===== src/rtl/sdram_pkg.sv =====
// Shared types and default sizing for the SDRAM burst scheduler.
package sdram_pkg;

   localparam int BURST_LEN_DEF   = 256;
   localparam int FRAME_WORDS_DEF = 307200;
   localparam int ADDR_W_DEF      = 24;

   typedef enum logic [2:0] {
      IDLE,
      WR_REQ,
      WR_DATA,
      RD_REQ,
      RD_DATA
   } sched_state_e;

endpackage


===== src/rtl/frame_addr_cnt.sv =====
// Linear frame offset counter for one side (write or read) of the frame buffer.
// Advances by one burst at each completed burst and wraps at the end of a frame.
// A frame-sync rising edge clears the offset immediately when the side is not
// busy; otherwise the clear is held pending and replaces the next advance.
// Optional bank bit is present when SDRAM_PING_PONG_EN is defined.
module frame_addr_cnt
   import sdram_pkg::*;
#(
   parameter int ADDR_W      = ADDR_W_DEF,
   parameter int BURST_LEN   = BURST_LEN_DEF,
   parameter int FRAME_WORDS = FRAME_WORDS_DEF
`ifdef SDRAM_PING_PONG_EN
   ,
   parameter bit BANK_LOAD   = 1'b0
`endif
) (
   input  logic              i_clk,
   input  logic              i_rst,
   input  logic              i_busy,
   input  logic              i_advance,
   input  logic              i_sync_rise,
`ifdef SDRAM_PING_PONG_EN
   input  logic              i_bank_load,
   output logic              o_bank_nxt,
`endif
   output logic [ADDR_W-1:0] o_offset_nxt,
   output logic              o_wrap
);

   localparam logic [ADDR_W-1:0] STEP  = ADDR_W'(BURST_LEN);
   localparam logic [ADDR_W-1:0] FRAME = ADDR_W'(FRAME_WORDS);

   logic [ADDR_W-1:0] r_offset;
   logic              r_pend;
   logic [ADDR_W-1:0] w_sum;
   logic              w_clear;
   logic              w_pend_nxt;

   assign w_sum  = r_offset + STEP;
   assign o_wrap = i_advance && (w_sum == FRAME);

   // Decide whether a sync clear takes effect this cycle and what the offset becomes.
   always_comb begin
      w_clear      = 1'b0;
      o_offset_nxt = r_offset;
      w_pend_nxt   = r_pend;
      if (i_busy) begin
         if (i_advance) begin
            w_clear    = r_pend || i_sync_rise;
            w_pend_nxt = 1'b0;
         end else if (i_sync_rise) begin
            w_pend_nxt = 1'b1;
         end
      end else begin
         w_clear = i_sync_rise;
      end
      if (w_clear || o_wrap) begin
         o_offset_nxt = '0;
      end else if (i_advance) begin
         o_offset_nxt = w_sum;
      end
   end

   // Offset and pending-sync registers.
   always_ff @(posedge i_clk) begin
      if (i_rst) begin
         r_offset <= '0;
         r_pend   <= 1'b0;
      end else begin
         r_offset <= o_offset_nxt;
         r_pend   <= w_pend_nxt;
      end
   end

`ifdef SDRAM_PING_PONG_EN
   logic r_bank;

   // Write side toggles its bank per frame; read side follows the opposite of the writer.
   always_comb begin
      o_bank_nxt = r_bank;
      if (BANK_LOAD) begin
         if (o_wrap || w_clear) begin
            o_bank_nxt = i_bank_load;
         end
      end else if (o_wrap) begin
         o_bank_nxt = ~r_bank;
      end
   end

   // Bank bit register.
   always_ff @(posedge i_clk) begin
      if (i_rst) begin
         r_bank <= 1'b0;
      end else begin
         r_bank <= o_bank_nxt;
      end
   end
`endif

endmodule


===== src/rtl/sdram_burst_sched.sv =====
// Burst scheduler between the FIFO trigger logic and the SDRAM command engine.
// Arbitrates write/read burst requests, strobes the FIFOs during data beats and
// keeps the linear frame write/read addresses.
// Define SDRAM_PING_PONG_EN for two alternating frame buffers.
module sdram_burst_sched
   import sdram_pkg::*;
#(
   parameter int BURST_LEN   = BURST_LEN_DEF,
   parameter int FRAME_WORDS = FRAME_WORDS_DEF,
   parameter int ADDR_W      = ADDR_W_DEF
) (
   input  logic              sclk,
   input  logic              s_rst,
   input  logic              wr_trig,
   input  logic              rd_trig,
   input  logic              wr_vsync,
   input  logic              rd_vsync,
   output logic              cmd_req,
   output logic              cmd_wr,
   output logic [ADDR_W-1:0] cmd_addr,
   input  logic              cmd_ack,
   input  logic              data_beat,
   input  logic              cmd_done,
   output logic              wfifo_rd_en,
   output logic              rfifo_wr_en,
   output logic              flag_wr_end
);

   localparam int CNT_W = $clog2(BURST_LEN) + 1;
   localparam logic [CNT_W-1:0] BEAT_MAX = CNT_W'(BURST_LEN);

   sched_state_e      r_state;
   sched_state_e      w_next_state;
   logic              r_last_wr;
   logic [CNT_W-1:0]  r_beat_cnt;
   logic              r_wr_vs_d;
   logic              r_rd_vs_d;
   logic              r_flag_wr_end;
   logic              r_cmd_req;
   logic              r_cmd_wr;
   logic [ADDR_W-1:0] r_cmd_addr;

   logic              w_wr_el;
   logic              w_rd_el;
   logic              w_in_data;
   logic              w_beat_live;
   logic              w_wr_busy;
   logic              w_rd_busy;
   logic              w_wr_adv;
   logic              w_rd_adv;
   logic              w_wr_wrap;
   logic              w_rd_wrap;
   logic [ADDR_W-1:0] w_wr_off_nxt;
   logic [ADDR_W-1:0] w_rd_off_nxt;
   logic [ADDR_W-1:0] w_wr_addr_nxt;
   logic [ADDR_W-1:0] w_rd_addr_nxt;

   assign w_wr_el     = wr_trig;
   assign w_rd_el     = rd_trig && r_flag_wr_end;
   assign w_in_data   = (r_state == WR_DATA) || (r_state == RD_DATA);
   assign w_beat_live = data_beat && (r_beat_cnt != BEAT_MAX);
   assign w_wr_busy   = (r_state == WR_REQ) || (r_state == WR_DATA);
   assign w_rd_busy   = (r_state == RD_REQ) || (r_state == RD_DATA);
   assign w_wr_adv    = (r_state == WR_DATA) && cmd_done;
   assign w_rd_adv    = (r_state == RD_DATA) && cmd_done;

   assign wfifo_rd_en = (r_state == WR_DATA) && w_beat_live;
   assign rfifo_wr_en = (r_state == RD_DATA) && w_beat_live;
   assign cmd_req     = r_cmd_req;
   assign cmd_wr      = r_cmd_wr;
   assign cmd_addr    = r_cmd_addr;
   assign flag_wr_end = r_flag_wr_end;

`ifdef SDRAM_PING_PONG_EN
   localparam logic [ADDR_W-1:0] FRAME_BASE = ADDR_W'(FRAME_WORDS);
   logic w_wr_bank_nxt;
   logic w_rd_bank_nxt;
   logic r_wr_bank;

   // Current write bank, used to steer the reader to the finished buffer.
   always_ff @(posedge sclk) begin
      if (s_rst) begin
         r_wr_bank <= 1'b0;
      end else begin
         r_wr_bank <= w_wr_bank_nxt;
      end
   end

   assign w_wr_addr_nxt = w_wr_bank_nxt ? (FRAME_BASE + w_wr_off_nxt) : w_wr_off_nxt;
   assign w_rd_addr_nxt = w_rd_bank_nxt ? (FRAME_BASE + w_rd_off_nxt) : w_rd_off_nxt;
`else
   assign w_wr_addr_nxt = w_wr_off_nxt;
   assign w_rd_addr_nxt = w_rd_off_nxt;
`endif

   frame_addr_cnt #(
      .ADDR_W      (ADDR_W),
      .BURST_LEN   (BURST_LEN),
      .FRAME_WORDS (FRAME_WORDS)
`ifdef SDRAM_PING_PONG_EN
      ,
      .BANK_LOAD   (1'b0)
`endif
   ) u_wr_addr (
      .i_clk        (sclk),
      .i_rst        (s_rst),
      .i_busy       (w_wr_busy),
      .i_advance    (w_wr_adv),
      .i_sync_rise  (wr_vsync && !r_wr_vs_d),
`ifdef SDRAM_PING_PONG_EN
      .i_bank_load  (1'b0),
      .o_bank_nxt   (w_wr_bank_nxt),
`endif
      .o_offset_nxt (w_wr_off_nxt),
      .o_wrap       (w_wr_wrap)
   );

   frame_addr_cnt #(
      .ADDR_W      (ADDR_W),
      .BURST_LEN   (BURST_LEN),
      .FRAME_WORDS (FRAME_WORDS)
`ifdef SDRAM_PING_PONG_EN
      ,
      .BANK_LOAD   (1'b1)
`endif
   ) u_rd_addr (
      .i_clk        (sclk),
      .i_rst        (s_rst),
      .i_busy       (w_rd_busy),
      .i_advance    (w_rd_adv),
      .i_sync_rise  (rd_vsync && !r_rd_vs_d),
`ifdef SDRAM_PING_PONG_EN
      .i_bank_load  (~r_wr_bank),
      .o_bank_nxt   (w_rd_bank_nxt),
`endif
      .o_offset_nxt (w_rd_off_nxt),
      .o_wrap       (w_rd_wrap)
   );

   // State register plus vsync edge history, round-robin memory and the frame-done flag.
   always_ff @(posedge sclk) begin
      if (s_rst) begin
         r_state       <= IDLE;
         r_wr_vs_d     <= 1'b0;
         r_rd_vs_d     <= 1'b0;
         r_last_wr     <= 1'b0;
         r_flag_wr_end <= 1'b0;
      end else begin
         r_state   <= w_next_state;
         r_wr_vs_d <= wr_vsync;
         r_rd_vs_d <= rd_vsync;
         if (w_wr_adv) begin
            r_last_wr <= 1'b1;
         end else if (w_rd_adv) begin
            r_last_wr <= 1'b0;
         end
         if (w_wr_wrap) begin
            r_flag_wr_end <= 1'b1;
         end
      end
   end

   // Next-state logic: round-robin arbitration in IDLE, handshakes elsewhere.
   always_comb begin
      w_next_state = r_state;
      case (r_state)
         IDLE: begin
            if (w_wr_el && w_rd_el) begin
               w_next_state = r_last_wr ? RD_REQ : WR_REQ;
            end else if (w_wr_el) begin
               w_next_state = WR_REQ;
            end else if (w_rd_el) begin
               w_next_state = RD_REQ;
            end
         end
         WR_REQ:  if (cmd_ack)  w_next_state = WR_DATA;
         WR_DATA: if (cmd_done) w_next_state = IDLE;
         RD_REQ:  if (cmd_ack)  w_next_state = RD_DATA;
         RD_DATA: if (cmd_done) w_next_state = IDLE;
         default: w_next_state = IDLE;
      endcase
   end

   // Beat counter saturates at one burst so excess beats never strobe a FIFO.
   always_ff @(posedge sclk) begin
      if (s_rst) begin
         r_beat_cnt <= '0;
      end else if (w_in_data && !cmd_done) begin
         if (w_beat_live) begin
            r_beat_cnt <= r_beat_cnt + 1'b1;
         end
      end else begin
         r_beat_cnt <= '0;
      end
   end

   // Registered command outputs, loaded with the address the counters hold after this edge.
   always_ff @(posedge sclk) begin
      if (s_rst) begin
         r_cmd_req  <= 1'b0;
         r_cmd_wr   <= 1'b0;
         r_cmd_addr <= '0;
      end else begin
         r_cmd_req <= (w_next_state == WR_REQ) || (w_next_state == RD_REQ);
         if (w_next_state == WR_REQ) begin
            r_cmd_wr   <= 1'b1;
            r_cmd_addr <= w_wr_addr_nxt;
         end else if (w_next_state == RD_REQ) begin
            r_cmd_wr   <= 1'b0;
            r_cmd_addr <= w_rd_addr_nxt;
         end
      end
   end

   // The read-side wrap pulse only matters for bank steering inside the read counter.
   logic w_rd_wrap_seen;
   assign w_rd_wrap_seen = w_rd_wrap;

endmodule


===== config.mk =====
export PLATFORM = asap7
export DESIGN_NAME = sdram_burst_sched
export DESIGN_NICKNAME = d
export VERILOG_FILES = /design/src/rtl/sdram_pkg.sv /design/src/rtl/frame_addr_cnt.sv /design/src/rtl/sdram_burst_sched.sv
export SDC_FILE = /design/constraint.sdc
export NUM_CORES = 1
export LEC_CHECK = 0
export BUFFER_PORTS_ARGS = -buffer_cell BUFx2_ASAP7_75t_R
export CORE_UTILIZATION = 30
export CORNER = TC
export CTS_BUF_LIST = BUFx8_ASAP7_75t_R
export CTS_CLUSTER_SIZE = 20
export DETAILED_ROUTE_END_ITERATION = 12
export PLACE_DENSITY_LB_ADDON = 0.3
export SYNTH_ARGS = -nofsm -noshare
export SYNTH_HDL_FRONTEND = slang
export SYNTH_SLANG_ARGS = --single-unit

===== constraint.sdc =====
# times in ps, capacitances in fF
create_clock -name sclk -period 305 [get_ports sclk]
set_input_delay 0 -clock sclk [delete_from_list [all_inputs] [get_ports sclk]]
set_output_delay 0 -clock sclk [all_outputs]
set_load 3 [all_outputs]

==> run metrics, run 1 <==
Reg clk slew, reported paths=18 ps; failing checks=negative setup slack; total number of vias=approximately 4500; Synth Cell Area=62.8 µm²; DRC Markers=0; Global Route Usage Sum=0.0602; power per standard cell area=8170 nW/µm²; Crit-path slowest cell=OR5x1; Worst Max-Slew Pin Slew=109 ps; minimum clock period after layout=326 ps; CP startpoint=u_rd_addr.r_offset[9]$_SDFF_PP0_; Final Max Tran Viols=0; global-route wire length before repair=2060 µm; clock root buffer=BUFx8; Finish-stage setup viols=47; Reg2Reg Launch Point=u_rd_addr.r_offset[9]$_SDFF_PP0_; CORE AREA=206 µm²; Critical path buffers and inverters=1; ys flop type=DFFHQNx1; total power=658 µW; Crit Path Class=flip-flop to flip-flop; die extent in x=about 16 µm; clock buffer depth=2; nature of the critical path endpoint=flip-flop; Finished Layout Cells=a little over 700; largest net degree at the start of global routing=19; Levels on crit path=7; CTS buffer count=9; startpoint types=flip-flop; fill count=1019; Synth Register Bits=91; multi-input combinational cell area=33.5 µm²; Antenna Cells=0; routed len/inst=1.89 µm; pre-CTS WS=-22.0 ps; worst r2r dst=u_rd_addr.r_offset[18]$_SDFF_PP0_; Synth area leaders=DFFHQNx1 (42%), XOR2x2 (5.6%), AND2x2 (5.6%); Buffers on Ports=37; critical path cell sequence=OR5x1, OR4x1, OR3x1, AO221x1, OA21x2, BUFx3, AND2x4; Tightest Hold Check Type=input port to flip-flop; mean post-synth cell area=0.137 µm²; Fin. Hold Viols=0; clock skew=4.12 ps; dpl hpwl=1000 µm; Compound-Gate Fraction of Synth Area=0.145; DRT antenna net count=0; WL final=1340 µm; worst-case headroom to the max-slew limit=0.660; post-synthesis xor/xnor area fraction=0.0846; crit path to=u_rd_addr.r_offset[18]$_SDFF_PP0_; post-synth top area cell=DFFHQNx1; Placed Cells=659; nets=605; Adder-Cell Fraction of Synth Area=0; Area Overhead vs Synth=28.2%; Initial DRT Pass Iterations=4; post-synthesis net count=468; Pleak=0.0916 µW; initial DRC count=108; yosys warns=1; Clock Sinks=91; GR Overflow Total=0; vias per inst=between 6 and 7; Seq/Total Area, Yosys=0.423; Slowest Stage Delay on Critical Path=65 ps; GPL Wtd Cong=between 0.5 and 0.6; CP arrival=between 300 and 400 ps; Max Freq=between 3000 and 4000 MHz; CTS tree=built; Register Area=26.5 µm²; Async S/R FF share, synth=0; later-pin clock latency in the skew report=between 50 and 60 ps; vias in the first global route=4241; peak supply drop=2.69 mV; Critical Path RT=between 300 and 400 ps; Die Ht=roughly 16 µm; post-synth top area share=0.423; Final Cycle Share=1.07; maximum fanout along the worst path=5; post-synth cell types=36; status=finished with violations; share of layout cells above drive strength 1=0.481; Initial Util=0.304; Max Cap Violations=0; setup slack after layout=-21.2 ps; H-tree depth=3; Mapped Cells=459; Core Rows=53; simple-gate share of the synthesized area=0.280; critical path's top delay family=simple AND/OR/NAND/NOR gates; boundary pin count=38; main combinational cell family by area after synthesis=simple AND/OR/NAND/NOR gates; R2R depth=7; Hold Slack=between 2 and 3 ps; RSZ-0062 raised after global routing=true; Reg2Reg Setup Slack=-21 ps; die area=271 µm²
==> logic make-up (layout without fill, tap and decap cells) <==
| logic type | Yosys count | count (layout) |
|---|---|---|
| XOR/XNOR | 33 | 33 |
| buffers and inverters | 78 | 219 |
| flip-flops | 91 | 91 |
| AND/OR/NAND/NOR | 176 | 176 |
| AO/OA/AOI/OAI | 81 | 82 |
==> report_power, final <==
part	internal (µW)	leakage, µW	switching (µW)	total (µW)
Sequential	355	0.0199	1.66	357
Combinational	28.0	0.0689	32.7	60.7
Clock	110	0.00274	129	240
==> flip-flops by register name, summed over array words and instances, names as in the netlist, 3 cells and up <==
register and cells:
r_state 3, r_beat_cnt 9, cmd_addr 24, u_rd_addr.r_offset 24
u_wr_addr.r_offset 24
==> per-stage QoR <==
stage | instance area, µm² | TNS (ps) | utilization
2_1_floorplan | 64.2 | -705 | -
3_3_place_gp | 75.0 | -770 | 0.363
3_5_place_dp | 75.0 | -905 | 0.363
4_1_cts | 79.5 | -677 | 0.385
5_1_grt | 80.5 | -1061 | 0.390
6_report | 80.5 | -737 | 0.390
==> timing repair <==
item | in CTS | in global routing
resized for setup | 15 | 6
setup buffers | 8 | 7
hold buffers | 14 | 0
pin swaps | 16 | 19
gates cloned | 2 | 2
endpoints found under the hold margin | 11 | 0
setup endpoints to repair | 65 | 67
==> worst register-to-register path, stage by stage (launching register included) <==
cell	delay (ps)
DFFHQNx1	54
OR5x1	65
OR4x1	55
OR3x1	33
AO221x1	31
OA21x2	33
BUFx3	30
AND2x4	22
==> how the worst min path moves through the flow <==
stage	cells past startpoint	end	start	slack, ps
finish	5	r_state[2]$_SDFF_PP0_	cmd_ack	3
global route	4	r_rd_vs_d$_SDFF_PP0_	rd_vsync	2
CTS	4	r_rd_vs_d$_SDFF_PP0_	rd_vsync	2
detailed placement	2	r_wr_vs_d$_SDFF_PP0_	wr_vsync	26
global placement	2	r_wr_vs_d$_SDFF_PP0_	wr_vsync	26
floorplan	1	r_rd_vs_d$_SDFF_PP0_	rd_vsync	7
==> cells in the mapped netlist (5+ instances only) <==
cell and n:
BUFx3 5, INVx1 58, NOR2x1 11, OAI21x1 6, XNOR2x2 10, AND2x4 20, AO21x1 22, NAND2x1 21
OR3x1 22, AND4x1 6, BUFx2 11, OR4x1 17, OR5x1 13, AO32x1 20, AND2x2 40, DFFHQNx1 91
XOR2x2 22, OR2x2 8, OA21x2 15, AND3x1 14
==> routing by layer <==
metal	vias up	global-route usage	wire length [µm]
M7	-	0	0
M6	0	0	0
M3	195	0.117	626
M1	1841	-	-
M5	0	0.00809	13
M4	14	0.0237	117
M2	2496	0.144	580
==> layout by cell type, fill, tap and decap left out, types with 2 or more instances in the layout <==
master | synthesis | routed
DFFHQNx1 | 91 | 91
BUFx3 | 5 | 81
INVx1 | 58 | 59
BUFx2 | 11 | 51
AND2x4 | 20 | 43
OR3x1 | 22 | 22
XOR2x2 | 22 | 22
AO21x1 | 22 | 22
NAND2x1 | 21 | 21
AO32x1 | 20 | 20
AND2x2 | 40 | 17
OR4x1 | 17 | 15
OA21x2 | 15 | 15
AND3x1 | 14 | 13
OR5x1 | 13 | 13
NOR2x1 | 11 | 11
XNOR2x2 | 10 | 10
BUFx6f | 3 | 10
BUFx8 | 0 | 9
OR2x2 | 8 | 8
OAI21x1 | 6 | 6
AND4x1 | 6 | 5
OA211x2 | 4 | 5
INVx3 | 0 | 4
AOI21x1 | 4 | 4
NOR3x1 | 2 | 2
OR4x2 | 0 | 2
AO22x1 | 2 | 2
AO222x2 | 2 | 2
==> area by class of cell <==
| cell class | count | area share |
|---|---|---|
| Sequential cell | 91 | 0.330 |
| Multi-Input combinational cell | 291 | 0.416 |
| Clock inverter | 7 | 0.00670 |
| Tap cell | 106 | 0.0384 |
| Clock buffer | 9 | 0.0196 |
| Timing Repair Buffer | 144 | 0.157 |
| Inverter | 59 | 0.0324 |
(Power assumes the default switching activity.)
==> inputs of run 2 (changes only) <==
--- a/config.mk
+++ b/config.mk
@@ -12,6 +12,9 @@
 export CTS_CLUSTER_SIZE = 20
 export DETAILED_ROUTE_END_ITERATION = 12
 export PLACE_DENSITY_LB_ADDON = 0.3
+export SLEW_MARGIN = 15
 export SYNTH_ARGS = -nofsm -noshare
 export SYNTH_HDL_FRONTEND = slang
+export SYNTH_HIERARCHICAL = 1
+export SYNTH_MINIMUM_KEEP_SIZE = 0
 export SYNTH_SLANG_ARGS = --single-unit
==> run 2 against run 1 <==
  * The run still ends with negative setup slack unresolved
  * Worst hold slack improved by 0.47 ps
  * Routed wire length rose by 17%
  * Clock skew rose by 1.7 ps
  * Fmax fell by 13%
  * Sequential share of layout area fell by 4.1 points
  * Utilization rose by 0.73 points
  * Largest power group unchanged
  * Clock-buffer cell count rose by 1
  * Area after synthesis rose by 13%
  * Clock power rose by 9.2%
  * First-iteration DRC count fell by 23%
==> run metrics, run 2 <==
M4 routed WL=107 µm (was 117 µm); share of layout cells above drive strength 1=0.540 (was 0.481); clock buffer depth=2 (unchanged); Finish-stage setup viols=62 (was 47); die extent in x=17.4 µm (was 16.5 µm); Mapped Cells=528 (was 459); initial DRC count=83 (was 108); Area Overhead vs Synth=29.7% (was 28.2%); Global Route Usage Sum=0.0632 (was 0.0602); top layer in use=M5 (unchanged); global-route wire length before repair=2440 µm (was 2060 µm); GPL Wtd Cong=0.607 (was 0.547); H-tree depth=3 (unchanged); Register Area=26.6 µm² (was 26.5 µm²); DRT antenna net count=0 (unchanged); failing checks=negative setup slack (unchanged); WL final=1560 µm (was 1340 µm); dpl hpwl=1170 µm (was 1000 µm); maximum fanout along the worst path=4 (was 5); worst-case headroom to the max-slew limit=0.710 (was 0.660); Worst Max-Slew Pin Slew=92.7 ps (was 109 ps); setup slack after layout=-69.0 ps (was -21.2 ps); Slowest Stage Delay on Critical Path=64 ps (was 65 ps); clock root buffer=BUFx8 (unchanged); largest net degree at the start of global routing=26 (was 19); RSZ-0062 raised after global routing=true (unchanged); CORE AREA=231 µm² (was 206 µm²); yosys warns=34 (was 1); Die Ht=17.4 µm (was 16.5 µm); status=finished with violations (unchanged); Reg clk slew, reported paths=20 ps (was 18 ps); Crit-path slowest cell=DFFHQNx2 (was OR5x1); Clock Sinks=91 (unchanged); Critical Path RT=348 ps (was 357 ps); boundary pin count=38 (unchanged); CP arrival=417 ps (was 378 ps); CTS tree=built (unchanged); Final Max Tran Viols=0 (unchanged); minimum clock period after layout=374 ps (was 326 ps); Reg2Reg Setup Slack=-69 ps (was -21 ps); Layout Utilization=0.397 (was 0.390); mean post-synth cell area=0.134 µm² (was 0.137 µm²); GR Overflow Total=0 (unchanged); Pleak=0.102 µW (was 0.0916 µW); post-synthesis net count=537 (was 468); critical path cell sequence=BUFx3, AND3x4, AND2x4, INVx4, OR5x1, OR3x1, OR3x1, XOR2x2, AND2x2, AND2x2, AO221x1 (was OR5x1, OR4x1, OR3x1, AO221x1, OA21x2, BUFx3, AND2x4); vias per inst=6.41 (was 6.43); DRC Markers=0 (unchanged); power per standard cell area=7810 nW/µm² (was 8170 nW/µm²); Buffers on Ports=37 (unchanged); Crit Path Class=flip-flop to flip-flop (unchanged); Synth Cell Area=70.8 µm² (was 62.8 µm²); routed len/inst=1.90 µm (was 1.89 µm); total number of vias=5247 (was 4546); Max Cap Violations=0 (unchanged); M3 WL=727 µm (was 626 µm); startpoint types=flip-flop (unchanged); die area=301 µm² (was 271 µm²); peak supply drop=2.96 mV (was 2.69 mV); Tightest Hold Check Type=input port to flip-flop (unchanged); Antenna Cells=0 (unchanged); clock skew=5.81 ps (was 4.12 ps); CTS buffer count=9 (unchanged); M2 WL=698 µm (was 580 µm); Core Rows=56 (was 53); nets=710 (was 605); setup TNS=-1630 ps (was -737 ps); Fin. Hold Viols=0 (unchanged); multi-input combinational cell area=40.8 µm² (was 33.5 µm²); later-pin clock latency in the skew report=58 ps (was 57 ps); vias in the first global route=5049 (was 4241); most frequent cells in the layout=BUFx3 (112), DFFHQNx1 (90), AND2x2 (67), BUFx2 (48), AND3x1 (44) (was DFFHQNx1 (91), BUFx3 (81), INVx1 (59), BUFx2 (51), AND2x4 (43)); most common cell after layout, fill and taps aside=BUFx3 (was DFFHQNx1); Final Cycle Share=1.23 (was 1.07); Max Freq=2670 MHz (was 3070 MHz); Initial DRT Pass Iterations=4 (unchanged); nature of the critical path endpoint=flip-flop (unchanged); fill count=1095 (was 1019); Initial Util=0.306 (was 0.304)
-- run 2: through the flow --
stage | total power (µW) | hold slack, ps | worst slack [ps] | std cells | area, µm²
2_1_floorplan | 439 | 7.06 | -99.0 | 528 | 71.4
3_3_place_gp | 457 | 25.1 | -71.4 | 764 | 84.9
3_5_place_dp | 457 | 25.2 | -76.6 | 764 | 84.9
4_1_cts | 720 | 0.164 | -74.2 | 810 | 90.9
5_1_grt | 735 | 1.26 | -75.9 | 818 | 91.8
6_report | 717 | 3.28 | -69.0 | 818 | 91.8
-- run 2: repair_timing --
action / in CTS / in global routing
resized for setup: 27 / 6
endpoints found under the hold margin: 13 / 0
pin swaps: 35 / 31
endpoints found under the setup margin: 56 / 64
hold buffers: 11 / 0
setup buffers: 17 / 12
cloned: 3 / 0
-- run 2: worst paths after layout --
| check | startpoint | depth (start not counted) | to |
|---|---|---|---|
| setup / recovery | r_state[2]$_SDFF_PP0_ | 11 | cmd_addr[17]$_SDFFE_PP0P_ |
| hold / removal | s_rst | 4 | u_rd_addr/r_offset[9]$_SDFF_PP0_ |
| setup reg to reg | r_state[2]$_SDFF_PP0_ | 11 | cmd_addr[17]$_SDFFE_PP0P_ |
| hold reg to reg | u_rd_addr/r_offset[6]$_SDFF_PP0_ | 2 | u_rd_addr/r_offset[6]$_SDFF_PP0_ |
-- run 2: per-layer routing --
metal | up-vias | GRT usage
M1 | 2132 | -
M6 | 0 | 0
M7 | - | 0
M5 | 0 | 0.0123
M3 | 225 | 0.122
M2 | 2869 | 0.154
M4 | 21 | 0.0193
-- run 2: critical path, delay by kind of cell, from the launching register on --
family,cells,cell delay (ps)
simple gates,7,205
flops,1,64
xor+xnor,1,38
buf+inv,2,30
compound gates,1,23
-- run 2: cell type report --
type / count / area share
timing repair buffer: 181 / 0.178
multi-input combinational: 372 / 0.445
inverter: 46 / 0.0246
clock inverter: 6 / 0.00858
tap: 112 / 0.0356
sequential: 91 / 0.289
clock buffer: 10 / 0.0191
-- run 2: power by group --
part / internal [µW] / switching [µW]
combinational: 41.0 / 56.5
sequential: 355 / 1.96
clock: 123 / 140
==> inputs of run 3 (changes only) <==
--- a/config.mk
+++ b/config.mk
@@ -5,12 +5,12 @@
 export SDC_FILE = /design/constraint.sdc
 export NUM_CORES = 1
 export LEC_CHECK = 0
-export BUFFER_PORTS_ARGS = -buffer_cell BUFx2_ASAP7_75t_R
 export CORE_UTILIZATION = 30
 export CORNER = TC
 export CTS_BUF_LIST = BUFx8_ASAP7_75t_R
 export CTS_CLUSTER_SIZE = 20
 export DETAILED_ROUTE_END_ITERATION = 12
+export DONT_BUFFER_PORTS = 1
 export PLACE_DENSITY_LB_ADDON = 0.3
 export SLEW_MARGIN = 15
 export SYNTH_ARGS = -nofsm -noshare
==> run 3 against run 2 <==
  * The flow still finishes with violations (negative setup slack)
  * Via count shrank 2.9%
  * Worst setup slack gained 5.0 ps
  * Clock skew shrank 0.88 ps
  * Global-route usage is essentially flat
  * Fmax grew 1.3%
  * Sequential share of layout area grew 0.50 points
  * Critical path depth is the same
  * Design area shrank 1.7%
  * Cell count shrank 3.3%
  * Non-clock buffer count shrank 27
  * Power shrank 2.3%
  * Routed wire length shrank 1.7%
  * Critical path type unchanged
==> run metrics, run 3 (synthesized netlist as in run 2, its figures left out) <==
status=finished with violations (unchanged); failing checks=negative setup slack (unchanged); worst-case headroom to the max-slew limit=0.723 (was 0.710); Register Area=26.6 µm² (unchanged); vias in the first global route=4948 (was 5049); minimum clock period after layout=369 ps (was 374 ps); CORE AREA=231 µm² (unchanged); CP arrival=412 ps (was 417 ps); peak supply drop=2.48 mV (was 2.96 mV); maximum fanout along the worst path=3 (was 4); largest net degree at the start of global routing=26 (unchanged); power per standard cell area=7760 nW/µm² (was 7810 nW/µm²); clock buffer depth=2 (unchanged); M2 WL=685 µm (was 698 µm); Area Overhead vs Synth=27.5% (was 29.7%); total number of vias=5096 (was 5247); CTS buffer count=9 (unchanged); Final Cycle Share=1.21 (was 1.23); worst r2r dst=cmd_addr[17]$_SDFFE_PP0P_ (unchanged); Max Freq=2710 MHz (was 2670 MHz); M4 routed WL=136 µm (was 107 µm); pre-CTS WS=-71.2 ps (was -76.6 ps); Worst Max-Slew Pin Slew=88.5 ps (was 92.7 ps); Finished Layout Cells=791 (was 818); Slowest Stage Delay on Critical Path=65 ps (was 64 ps); startpoint types=flip-flop (unchanged); DRT antenna net count=0 (unchanged); Placed Area=82.2 µm² (was 84.9 µm²); DRC Markers=0 (unchanged); clock root buffer=BUFx8 (unchanged); Clock Sinks=91 (unchanged); Initial DRT Pass Iterations=4 (unchanged); nets=683 (was 710); Critical Path RT=348 ps (about the same); RSZ-0062 raised after global routing=true (unchanged); routed len/inst=1.94 µm (was 1.90 µm); Fin. Hold Viols=0 (unchanged); die extent in x=17.4 µm (unchanged); Core Rows=56 (unchanged); die area=301 µm² (unchanged); nature of the critical path endpoint=flip-flop (unchanged); Global Route Usage Sum=0.0629 (was 0.0632); most common cell after layout, fill and taps aside=BUFx3 (unchanged); R2R depth=11 (unchanged); critical path cell sequence=INVx2, AND3x4, AND2x4, INVx4, OR5x1, OR3x1, OR3x1, XOR2x2, AND2x2, AND2x2, AO221x1 (was BUFx3, AND3x4, AND2x4, INVx4, OR5x1, OR3x1, OR3x1, XOR2x2, AND2x2, AND2x2, AO221x1); later-pin clock latency in the skew report=57 ps (was 58 ps); Pleak=0.0996 µW (was 0.102 µW); GR Overflow Total=0 (unchanged); Max Cap Violations=0 (unchanged); Antenna Cells=0 (unchanged); Tightest Hold Check Type=input port to flip-flop (unchanged); Crit-path slowest cell=DFFHQNx1 (was DFFHQNx2); Die Ht=17.4 µm (unchanged); Final Max Tran Viols=0 (unchanged); Levels on crit path=11 (unchanged); fill count=1086 (was 1095); Critical path buffers and inverters=2 (unchanged); multi-input combinational cell area=41.4 µm² (was 40.8 µm²); CTS tree=built (unchanged); crit path to=cmd_addr[17]$_SDFFE_PP0P_ (unchanged); boundary pin count=38 (unchanged); Initial Util=0.306 (unchanged); Crit Path Class=flip-flop to flip-flop (unchanged); Reg clk slew, reported paths=22 ps (was 20 ps); dpl hpwl=1170 µm (about the same); Buffers on Ports=0 (was 37); M3 WL=692 µm (was 727 µm); CP startpoint=r_state[1]$_SDFF_PP0_ (was r_state[2]$_SDFF_PP0_); WL final=1530 µm (was 1560 µm); most frequent cells in the layout=BUFx3 (103), DFFHQNx1 (90), AND2x2 (63), AND3x1 (44), NOR2x1 (43) (was BUFx3 (112), DFFHQNx1 (90), AND2x2 (67), BUFx2 (48), AND3x1 (44)); Layout Utilization=0.391 (was 0.397); design area=90.3 µm² (was 91.8 µm²); Reg2Reg Setup Slack=-64 ps (was -69 ps); GPL Wtd Cong=0.546 (was 0.607); global-route wire length before repair=2440 µm (unchanged); vias per inst=6.44 (was 6.41); Reg2Reg Launch Point=r_state[1]$_SDFF_PP0_ (was r_state[2]$_SDFF_PP0_); Finish-stage setup viols=55 (was 62); clock skew=4.93 ps (was 5.81 ps); Hold Slack=1.82 ps (was 3.28 ps); H-tree depth=3 (unchanged); critical path's top delay family=simple AND/OR/NAND/NOR gates (unchanged); initial DRC count=87 (was 83); Placed Cells=727 (was 764); setup slack after layout=-64.0 ps (was -69.0 ps); share of layout cells above drive strength 1=0.521 (was 0.540)
run 3: changes by cell type in the layout (fill, tap and decap cells not counted), sizes merged:
cell | previous run | this run
BUF | 191 | 163
INV | 51 | 53
CKINVDC | 1 | 0
run 3: layout make-up:
type                            count  share of cell area
Multi-Input combinational cell    372               0.459
Timing Repair Buffer              154               0.162
Tap cell                          112              0.0362
Inverter                           46              0.0249
Clock inverter                      7             0.00598
Clock buffer                        9              0.0174
Sequential cell                    91               0.294
run 3: timing repair:
item	in CTS	in global routing
hold endpoints to repair	37	0
hold buffers	26	0
pin swaps	34	40
cloned	2	2
setup buffers	13	13
gates resized for setup	21	25
setup endpoints to repair	57	64
run 3: metrics by stage:
stage               TNS [ps]  power [µW]
detailed placement     -1265         453
global route           -1665         718
finish                 -1246         701
floorplan               -975         439
CTS                    -1013         697
global placement       -1112         452
run 3: report_power, final:
part           internal (µW)  total (µW)  switching [µW]
sequential               356         358            2.04
clock                    110         243             133
combinational           43.1        99.2            56.0
total                    509         701             191
run 3: worst register-to-register path: stages (launching register included):
cell      delay, ps
DFFHQNx1         65
INVx2            15
AND3x4           29
AND2x4           22
INVx4             8
OR5x1            45
OR3x1            34
OR3x1            37
XOR2x2           38
AND2x2           19
AND2x2           19
AO221x1          23
run 3: how the worst min path moves through the flow:
stage	endpoint	cells after the start	from
2_1_floorplan	r_rd_vs_d$_SDFF_PP0_	1	rd_vsync
3_3_place_gp	r_rd_vs_d$_SDFF_PP0_	1	rd_vsync
3_5_place_dp	r_rd_vs_d$_SDFF_PP0_	1	rd_vsync
4_1_cts	r_state[2]$_SDFF_PP0_	4	cmd_ack
5_1_grt	r_state[2]$_SDFF_PP0_	4	cmd_ack
6_report	r_state[2]$_SDFF_PP0_	4	cmd_ack
run 3: metal layers:
layer / global-route usage / share of wire / up-vias
M2: 0.152 / 0.45 / 2801
M4: 0.0269 / 0.089 / 15
M6: 0 / 0 / 0
M1: - / - / 2078
M5: 0.0113 / 0.010 / 2
M3: 0.118 / 0.45 / 200
M7: 0 / 0 / -
